<file path="config.mk">
export PLATFORM = asap7
export DESIGN_NAME = mips_fetch_unit
export DESIGN_NICKNAME = d
export VERILOG_FILES = /design/src/rtl/mips_fetch_unit.sv
export SDC_FILE = /design/constraint.sdc
export NUM_CORES = 1
export LEC_CHECK = 0
export ABC_CLOCK_PERIOD_IN_PS = 955
export BUFFER_PORTS_ARGS = -buffer_cell BUFx4_ASAP7_75t_R
export CORE_MARGIN = 2
export CORE_UTILIZATION = 60
export CORNER = TC
export DETAILED_ROUTE_END_ITERATION = 16
export GPL_ROUTABILITY_DRIVEN = 0
export HOLD_SLACK_MARGIN = 6.0
export PLACE_DENSITY = 0.94
export SLEW_MARGIN = 20
export SYNTH_ARGS = -nofsm -noshare
export SYNTH_HDL_FRONTEND = slang
export SYNTH_SLANG_ARGS = --single-unit
export TNS_END_PERCENT = 100
</file>
<file path="constraint.sdc">
# times in ps, capacitances in fF
create_clock -name clock -period 955 [get_ports clock]
set_clock_uncertainty 5 [all_clocks]
set_input_delay 191 -clock clock [delete_from_list [all_inputs] [get_ports clock]]
set_output_delay 191 -clock clock [all_outputs]
set_load 0.5 [all_outputs]
</file>
<file path="src/rtl/mips_fetch_unit.sv">
// Instruction fetch stage: holds the PC, issues one word read at a time to instruction
// memory and hands the returned word downstream, redirecting on branch/jump at consume.
module mips_fetch_unit #(
    parameter logic [31:0] RESET_PC = 32'h0000_0000
) (
    input  logic        clock,
    input  logic        reset_n,
    output logic        imem_req_valid,
    input  logic        imem_req_ready,
    output logic [31:0] imem_req_addr,
    input  logic        imem_resp_valid,
    input  logic [31:0] imem_resp_data,
    output logic        instr_valid,
    input  logic        instr_ready,
    output logic [31:0] instruction,
    output logic [31:0] instr_pc,
    input  logic        branch_taken,
    input  logic [31:0] branch_offset,
    input  logic        jump,
    input  logic [25:0] jump_target
);

    typedef enum logic [1:0] {StIdle, StReq, StWait, StHold} state_e;

    state_e      state;
    logic [31:0] pc;
    logic [31:0] seq_pc;
    logic [31:0] next_pc;

    // Redirect is computed from the word being consumed; jump wins over a taken branch.
    always_comb begin
        seq_pc = instr_pc + 32'd4;
        if (jump) begin
            next_pc = {seq_pc[31:28], jump_target, 2'b00};
        end else if (branch_taken) begin
            next_pc = seq_pc + (branch_offset << 2);
        end else begin
            next_pc = seq_pc;
        end
    end

    always_ff @(posedge clock) begin
        if (!reset_n) begin
            state       <= StIdle;
            pc          <= RESET_PC;
            instruction <= 32'd0;
            instr_pc    <= 32'd0;
        end else begin
            unique case (state)
                StIdle: state <= StReq;
                StReq: begin
                    if (imem_req_ready) begin
                        state <= StWait;
                    end
                end
                // A response coincident with acceptance is never seen here: state is still StReq.
                StWait: begin
                    if (imem_resp_valid) begin
                        instruction <= imem_resp_data;
                        instr_pc    <= pc;
                        state       <= StHold;
                    end
                end
                StHold: begin
                    if (instr_ready) begin
                        pc    <= next_pc;
                        state <= StReq;
                    end
                end
                default: state <= StIdle;
            endcase
        end
    end

    assign imem_req_valid = (state == StReq);
    assign imem_req_addr  = pc;
    assign instr_valid    = (state == StHold);

endmodule

</file>
Word-level counts from Yosys, hierarchy flattened
Index checks and enable logic that the tools add are counted.
{"block": "totals", "reg_bits": 98, "inputBits": 97, "out_inout_bits": 98, "word_cells": 22}
{"block": "classes", "add_sub_neg": 2, "n_eq_ne": 6, "muxes": 6, "reduce_logical": 4}
{"operator": "two-way mux 32 bit", "n": 2}
{"operator": "adder 32 x 3 -> 32 bit, second input constant", "n": 1}
{"operator": "adder 32 bit", "n": 1}
{"operator": "case mux 2 bit (4 select lines)", "n": 1}
{"operator": "two-way mux 2 bit", "n": 3}
{"operator": "equality test 2 bit, second input constant", "n": 2}
{"operator": "inequality test 2 x 1 -> 1 bit, second input constant", "n": 2}
{"operator": "AND reduction 2 bit", "n": 2}
{"operator": "AND reduction 3 bit", "n": 1}
{"operator": "equality test 2 x 1 -> 1 bit, second input constant", "n": 1}
{"operator": "logical NOT 2 bit", "n": 1}
{"operator": "inequality test 2 bit, second input constant", "n": 1}

Logic depth before layout (Yosys ltp)
Gate-level depths: netlist of run 1.
{"block": "depth", "ltp_word": 4, "ltp_mapped": 14, "depth_no_buf": 13}

Least setup slack after synthesis of run 1
No wires, ideal clock.
{"block": "synth_path", "kind": "input to register", "start": "input port branch_offset[0]", "end": "register pc[25] (netlist: imem_req_addr[25])", "setup_time_ps": 6.4, "t_arrival_ps": 594.4, "required_time_ps": 943.6, "slack_ps": 349.2, "cell_stages": 13, "path_buffers": 0, "path_cell_list": "NAND2x1 FAx1 FAx1 AO211x2 AO32x1 AO211x2 AO211x2 AOI211x1 OA211x2 OA211x2 OA21x2 OR4x1 AO221x1"}
{"block": "synth_via", "elab_chain_len": 3}
{"item": "from (decl)", "line_no": "18", "text": "input logic [31:0] branch_offset,"}
{"item": "adder 32 bit", "line_no": "36", "text": "next_pc = seq_pc + (branch_offset << 2);"}
{"item": "two-way mux 32 bit", "line_no": "35", "text": "end else if (branch_taken) begin"}
{"item": "two-way mux 32 bit", "line_no": "33", "text": "if (jump) begin"}
{"item": "to (signal assigned)", "line_no": "66", "text": "pc <= next_pc;"}
{"item": "to (decl)", "line_no": "26", "text": "logic [31:0] pc;"}
Every way passes these cells.
A chain may end at the register's enable or synchronous reset.

Worst setup path after layout of run 1
{"block": "layout_path", "start": "register instr_pc[2]", "end": "register pc[26] (netlist: imem_req_addr[26])"}
{"block": "layout_via", "elab_chain_len": 4}
{"item": "from (decl)", "line_no": "16", "text": "output logic [31:0] instr_pc,"}
{"item": "from (signal assigned)", "line_no": "60", "text": "instr_pc <= pc;"}
{"item": "adder 32 x 3 -> 32 bit *", "line_no": "32", "text": "seq_pc = instr_pc + 32'd4;"}
{"item": "adder 32 bit", "line_no": "36"}
{"item": "two-way mux 32 bit *", "line_no": "35"}
{"item": "two-way mux 32 bit *", "line_no": "33"}
Every way passes the cells marked *; elsewhere a longest branch is shown, timed or not.

==> flow_summary_export.csv, run 1 <==
group,metric,value,unit
synthesis,ys_types,43,
sta,hold_viol_final,0,
synthesis,syn_area_per_cell,0.117,um2
critical_path,cp_slowest_cell,"NOR3x1",
cts,cts-buffers-inserted,9,
grt,grtUsageTotal,11.0,%
cts,clock-sinks,98,
sta,timing.hold.ws,58.9,ps
floorplan,ioPinCount,195,
critical_path,crit_fanout,20,
sta,slew_headroom,30.4,%
power,p_sw_share,31.9,%
floorplan,die_h,18.6,um
cells_and_area,finalNonFillerCells,1339,
route,firstDrtPassIters,4,
critical_path,r2r_end,"imem_req_addr[26]",
cells_and_area,fin_area,148,um2
synthesis,synth.area.top_cells,"DFFHQNx1, OA211x2, XNOR2x2",
power,p_int,196,uW
route,wl_m2,1070,um
synthesis,synth_warnings,1,
sta,drv_slew,0,
synthesis,synth_top_cell_area_share,22.4,%
synthesis,postSynthCellCount,1092,
sta,fin_setup_tns,0,ps
power,p_switching,92.0,uW
sta,finalCritPeriodShare,67.7,%
cts,cts_setup_buffers,0,
grt,grt_pass1_wl,4960,um
floorplan,core-area,208,um2
cts,post_cts_resized,0,
route,dr_total_vias,10700,
cts,cts_tree,"done",
cells_and_area,drive_above_1_share,48.4,%
placement,place_hpwl,2480,um
critical_path,r2r_cells,11,
cts,hold_buffers,0,
critical_path,arrival,699,ps
synthesis,syn-cell-area,128,um2
route,final_antenna_net_count,0,
synthesis,synthSimpleGateAreaFrac,26.6,%
route,drc,0,
cts,htree_levels,3,
route,dr_wl_m4,398,um
critical_path,end_kind,"flop",
min_path,worst_hold_path.endpoint,"imem_req_addr[5]",
cts,cts.clk_slew.worst_paths,33,ps
cts,clk_latency,71,ps
critical_path,rrSetupSlack,309,ps
synthesis,syn_nets,1191,
floorplan,dieArea,345,um2
floorplan,fp-row-count,53,
outcome,status,"finished clean",
cells_and_area,nFillCells,991,
cells_and_area,area_growth,15.9,%
critical_path,cp-start-kind,"flop",
cells_and_area,antennaDiodeCount,0,
route,drt_iter0_drc,207,
cells_and_area,layout_common_cells,"BUFx4, INVx1, OA211x2",
critical_path,critical_path_class,"reg -> reg",
grt,globalRouteOverflowTotal,0,
power,leakagePower,0.151,uW
min_path,hold_depth,1,
placement,dpl_cell_area,145,um2
placement,dpl.cell_count,1321,
sta,rsz0062_at_grt,"false",
synthesis,synth_flop_cell,"DFFHQNx1",
cells_and_area,final_nets,1327,
synthesis,ys_ff_latch,98,
critical_path,rr_startpoint,"instr_pc[2]",
sta,period_minus_slack,646,ps
power,power_frac_seq,45.5,%
synthesis,synth_area_leader_cell,"DFFHQNx1",
power,vdd_drop_max,0.695,mV
synthesis,synthArstFlopShare,0,%
synthesis,yosysSeqAreaShare,22.4,%
placement,io_buffers,192,
synthesis,synth_comb_area_leader,"compound AO/OA/AOI/OAI gates",
job,max_cap_viol_count,0,
route,routed_wl,3260,um
grt,grt_max_degree,101,
cts,cts_buffer_depth,2,
cells_and_area,mostFrequentLayoutCell,"BUFx4",
min_path,hp-class,"reg -> reg",
sta,tightestPinTransition,223,ps
floorplan,start_util,61.4,%
cts,cts_root_buf,"BUFx4",
power,p_per_area,1950,mW/mm2
synthesis,synth-xor-area-share,7.83,%
power,combPwrFrac,28.7,%
critical_path,worstPathCellList,"OR4x1 > NOR3x1 > AND4x1 > OA211x2 > OA221x2 > AO22x1 > AO21x1 > OAI21x1 > OA21x2 > AND5x1 > AO32x1",
sta,finalSetupViolCount,0,
route,wl_per_cell,2.43,um
grt,grt_pass1_vias,9686,
floorplan,die_x,18.6,um
critical_path,slowest_delay,108,ps
synthesis,synth_compound_area_share,32.6,%
critical_path,crit_required,1007,ps
route,wl_m3,1570,um
sta,worst_slack,309,ps
route,vias_per_cell,8.01,
power,pwr-share-clk,25.8,%
min_path,min-delay-start,"imem_req_addr[5]",
placement,place_ws,288,ps
sta,fmax,1550,MHz
synthesis,synth_adder_area_share,1.35,%
## kinds of logic (layout without fill, tap and decap cells)
logic type	count (synthesis)	after routing
and+or+nand+nor	372	372
DFF	98	98
adders and majority gates	12	12
buffers and inverters	213	354
AOI/OAI and AO/OA	335	335
xor gates and xnor gates	62	62
## stage by stage
step	power (uW)	utilization [%]
after global placement	217	69.7
final	288	71.1
after global routing	295	71.1
after CTS	288	71.0
after detailed placement	218	69.9
after floorplan	195	-
## worst max path at each step
stage	startpoint	endpoint	depth (start not counted)	slack, ps
detailed placement	branch_offset[0]	imem_req_addr[25]	14	288
finish	instr_pc[2]	imem_req_addr[26]	11	309
floorplan	branch_offset[0]	imem_req_addr[25]	13	349
global route	instr_pc[2]	imem_req_addr[26]	11	305
CTS	instr_pc[2]	imem_req_addr[26]	11	323
global placement	branch_offset[0]	imem_req_addr[25]	14	294
## flip-flops by register name (all words and copies together), names as in the netlist
| signal | cells |
|---|---|
| imem_req_addr | 32 |
| state | 2 |
| instruction | 32 |
| instr_pc | 32 |
## layout make-up
type / instances / area (um2) / share of cell area [%]
multi-input cells: 781 / 87.2 / 59.0
inverters: 138 / 6.04 / 4.08
clock buffers: 10 / 1.04 / 0.700
repair buffers: 200 / 20.6 / 13.9
flip-flops and latches: 98 / 28.6 / 19.3
well taps: 106 / 3.09 / 2.09
clock inverters: 6 / 1.31 / 0.887
## cell usage after synthesis (all sizes together) (5+ instances only)
| cell type | number |
|---|---|
| NAND2 | 83 |
| OA21 | 53 |
| AOI211 | 15 |
| OA211 | 102 |
| AO211 | 12 |
| OR3 | 44 |
| DFFHQN | 98 |
| OR2 | 67 |
| XOR2 | 6 |
| OA31 | 8 |
| INV | 138 |
| XNOR2 | 56 |
| BUF | 75 |
| AO32 | 9 |
| MAJ | 10 |
| NAND3 | 7 |
| AOI21 | 23 |
| AND2 | 58 |
| OAI21 | 17 |
| NOR3 | 5 |
| NOR2 | 25 |
| AO21 | 57 |
| AO31 | 5 |
| AND4 | 14 |
| AO22 | 6 |
| OR4 | 12 |
| AND3 | 52 |
| AO221 | 12 |
## routing by layer
layer / global-route usage [%] / vias up / share of wire, %
M1: - / 4066 / -
M2: 23.5 / 5602 / 33
M3: 22.6 / 881 / 48
M4: 2.68 / 174 / 12
M5: 4.69 / 0 / 6.7
M6: 0 / 0 / 0
M7: 0 / - / 0
## critical path, delay by kind of cell, from the launching register on
family	cells	cell delay [ps]
simple gates	4	295
flops	1	97
compound gates	7	222
## power by group through the flow
stage               logic [uW]  registers, uW  clock network [uW]
CTS                       82.4            131                74.4
global placement          80.9            136                   0
detailed placement        81.9            136                   0
finish                    82.8            131                74.2
global route              86.1            131                77.8
floorplan                 60.9            134                   0
No activity file was read; power rests on OpenSTA's default activity.
==> run 2, diff against run 1 <==
--- a/config.mk
+++ b/config.mk
@@ -5,15 +5,16 @@
 export SDC_FILE = /design/constraint.sdc
 export NUM_CORES = 1
 export LEC_CHECK = 0
-export ABC_CLOCK_PERIOD_IN_PS = 955
+export ABC_AREA = 1
+export ABC_CLOCK_PERIOD_IN_PS = 530
 export BUFFER_PORTS_ARGS = -buffer_cell BUFx4_ASAP7_75t_R
 export CORE_MARGIN = 2
-export CORE_UTILIZATION = 60
+export CORE_UTILIZATION = 51
 export CORNER = TC
 export DETAILED_ROUTE_END_ITERATION = 16
 export GPL_ROUTABILITY_DRIVEN = 0
 export HOLD_SLACK_MARGIN = 6.0
-export PLACE_DENSITY = 0.94
+export PLACE_DENSITY = 0.86
 export SLEW_MARGIN = 20
 export SYNTH_ARGS = -nofsm -noshare
 export SYNTH_HDL_FRONTEND = slang
==> constraint.sdc (replaced) <==
# times in ps, capacitances in fF
create_clock -name clock -period 530 [get_ports clock]
set_clock_uncertainty 5 [all_clocks]
set_input_delay 106 -clock clock [delete_from_list [all_inputs] [get_ports clock]]
set_output_delay 106 -clock clock [all_outputs]
set_load 0.5 [all_outputs]
==> run 2 against run 1 <==
- non-clock buffer count rose by 8
- worst hold slack better by 2.3 ps
- cell count grew 1.6%
- count of clock-buffer cells in the layout up 2
- largest power group unchanged
- highest routed layer unchanged
==> flow_summary_export.csv, run 2 <==
group,metric,value,unit
floorplan,dieArea,365,um2
route,dr_total_vias,9245,
cts,hold_buffers,0,
outcome,status,"finished clean",
cts,clk_latency,68,ps
cells_and_area,area_growth,19.9,%
cts,cts_root_buf,"BUFx4",
power,vdd_drop_max,2.10,mV
critical_path,slowest_delay,81,ps
synthesis,postSynthCellCount,1073,
sta,drv_slew,0,
synthesis,syn_area_per_cell,0.109,um2
floorplan,ioPinCount,195,
placement,dpl_cell_area,137,um2
cells_and_area,fin_area,140,um2
sta,finalSetupViolCount,0,
synthesis,synth_adder_area_share,0.688,%
sta,finalCritPeriodShare,96.5,%
synthesis,synthArstFlopShare,0,%
synthesis,synth-xor-area-share,4.54,%
power,p_int,414,uW
min_path,hp-class,"in -> reg",
synthesis,synth_warnings,1,
synthesis,synth_top_cell_area_share,24.5,%
power,leakagePower,0.139,uW
synthesis,synth_comb_area_leader,"compound AO/OA/AOI/OAI gates",
synthesis,synthSimpleGateAreaFrac,27.6,%
synthesis,ys_ff_latch,98,
cells_and_area,layout_common_cells,"INVx1, BUFx4, NAND2x1",
cts,cts_buffer_depth,2,
critical_path,worstPathCellList,"NOR2x2 > NAND2x1 > NOR3x1 > AOI21x1 > INVx1 > NAND2x1 > NAND2x1 > NAND2x1 > NAND2x1 > NOR2x1 > NAND2x1 > OAI21x1 > NAND2x1 > AO21x1 > AOI21x1 > OAI21x1 > AOI21x1",
synthesis,syn_nets,1172,
synthesis,synth_area_leader_cell,"DFFHQNx1",
job,max_cap_viol_count,0,
route,drt_iter0_drc,200,
route,vias_per_cell,6.80,
floorplan,fp-row-count,55,
power,pwr-share-clk,25.7,%
synthesis,synth.most_common_cell,"INVx1",
synthesis,synth_compound_area_share,31.1,%
cells_and_area,drive_above_1_share,34.4,%
route,routed_wl,2900,um
cells_and_area,antennaDiodeCount,0,
cells_and_area,final_nets,1345,
power,p_sw_share,31.3,%
cells_and_area,utilization,62.7,%
critical_path,rrSetupSlack,19,ps
route,final_antenna_net_count,0,
sta,hold_viol_final,0,
grt,grt_max_degree,85,
cts,cts-buffers-inserted,9,
power,combPwrFrac,32.9,%
cells_and_area,mostFrequentLayoutCell,"INVx1",
critical_path,critPathBufInv,1,
synthesis,ys_types,32,
route,firstDrtPassIters,4,
sta,slew_headroom,45.9,%
critical_path,cp-start-kind,"flop",
grt,globalRouteOverflowTotal,0,
synthesis,yosysSeqAreaShare,24.5,%
sta,fmax,1960,MHz
cts,cts_tree,"done",
power,power_frac_seq,41.4,%
floorplan,die_h,19.1,um
critical_path,cp_slowest_cell,"DFFHQNx1",
critical_path,crit_top_cell,"NAND2x1",
synthesis,syn-cell-area,117,um2
cts,htree_levels,3,
critical_path,critical_path_class,"reg -> reg",
grt,grtUsageTotal,9.50,%
grt,grt_pass1_wl,4500,um
floorplan,core-area,223,um2
power,p_switching,189,uW
route,wl_per_cell,2.14,um
synthesis,synth_flop_cell,"DFFHQNx1",
critical_path,crit_fanout,6,
critical_path,cpLargestDelayFamily,"simple AND/OR/NAND/NOR gates",
critical_path,end_kind,"flop",
sta,period_minus_slack,511,ps
floorplan,start_util,52.3,%
placement,place_hpwl,2420,um
cts,cts.clk_slew.worst_paths,32,ps
cts,clock-sinks,98,
sta,tightestPinTransition,173,ps
sta,fin_setup_tns,0,ps
floorplan,die_x,19.1,um
synthesis,synth.area.top_cells,"DFFHQNx1, NAND2x1, INVx1",
critical_path,crit_required,577,ps
critical_path,arrival,559,ps
grt,grt_pass1_vias,8888,
power,p_per_area,4320,mW/mm2
placement,io_buffers,192,
route,drc,0,
synthesis,synth_top_cells_by_count,"INVx1, NAND2x1, DFFHQNx1",
sta,rsz0062_at_grt,"false",
-- run 2: cell count changes after synthesis, sizes merged, moves of 31 or more --
cell / previous run / this run
AOI21: 23 / 80
NAND2: 83 / 146
INV: 138 / 230
OAI21: 17 / 57
AND3: 52 / 12
NOR2: 25 / 89
OA211: 102 / 71
OR3: 44 / 13
XNOR2: 56 / 7
OR2: 67 / 3
-- run 2: power groups by stage --
stage | sequential (uW) | combinational, uW | clock [uW]
floorplan | 258 | 143 | 0
global placement | 259 | 196 | 0
detailed placement | 259 | 198 | 0
CTS | 250 | 199 | 156
global route | 251 | 208 | 161
finish | 250 | 199 | 155
-- run 2: worst min-delay path, stage by stage --
cell	delay, ps
BUFx4	22
AOI21x1	12
AOI21x1	10
-- run 2: cell families (layout without fill, tap and decap cells) --
kind of cell             after synthesis  count (layout)
AO/OA/AOI/OAI                        331             331
AND/OR/NAND/NOR                      330             330
buffers and inverters                276             453
flip-flops                            98              98
XOR/XNOR                              33              33
adder cells (fa/ha/maj)                5               5
-- run 2: metrics by stage --
step	power (uW)	setup WS, ps	hold WS (ps)	std cells
5_1_grt	620	0.827	59.0	1360
2_1_floorplan	401	48.4	60.2	1073
4_1_cts	604	16.6	60.9	1356
3_3_place_gp	455	20.5	63.1	1341
3_5_place_dp	458	14.1	63.3	1341
6_report	604	18.7	61.2	1360
-- run 2: final cells by class --
class / instances / area [um2]
flip-flops and latches: 98 / 28.6
well taps: 110 / 3.21
fillers: 1222 / 83.2
inverters: 230 / 10.1
clock buffers: 12 / 2.00
multi-input cells: 699 / 74.5
repair buffers: 208 / 21.1
clock inverters: 3 / 0.292
-- run 2: repair_timing --
action                                  4_1_cts  5_1_grt
setup buffers                                 0        4
gates resized for setup                       0        2
endpoints found under the setup margin        0        4
-- run 2: final timing paths --
kind	to	startpoint	cells after the start
hold reg to reg	imem_req_addr[12]	imem_req_addr[12]	1
setup reg to reg	imem_req_addr[26]	instr_pc[7]	17
setup / recovery	imem_req_addr[26]	instr_pc[7]	17
hold / removal	imem_req_addr[24]	jump_target[22]	3
-- run 2: per-layer routing --
metal	part of all wire, %	routed length [um]	global-route usage (%)	vias up
M1	-	-	-	3767
M2	34	992	19.6	4806
M3	48	1400	19.7	566
M4	14	406	4.94	106
M5	3.5	102	1.85	0
M6	0	0	0	0
M7	0	0	0	-
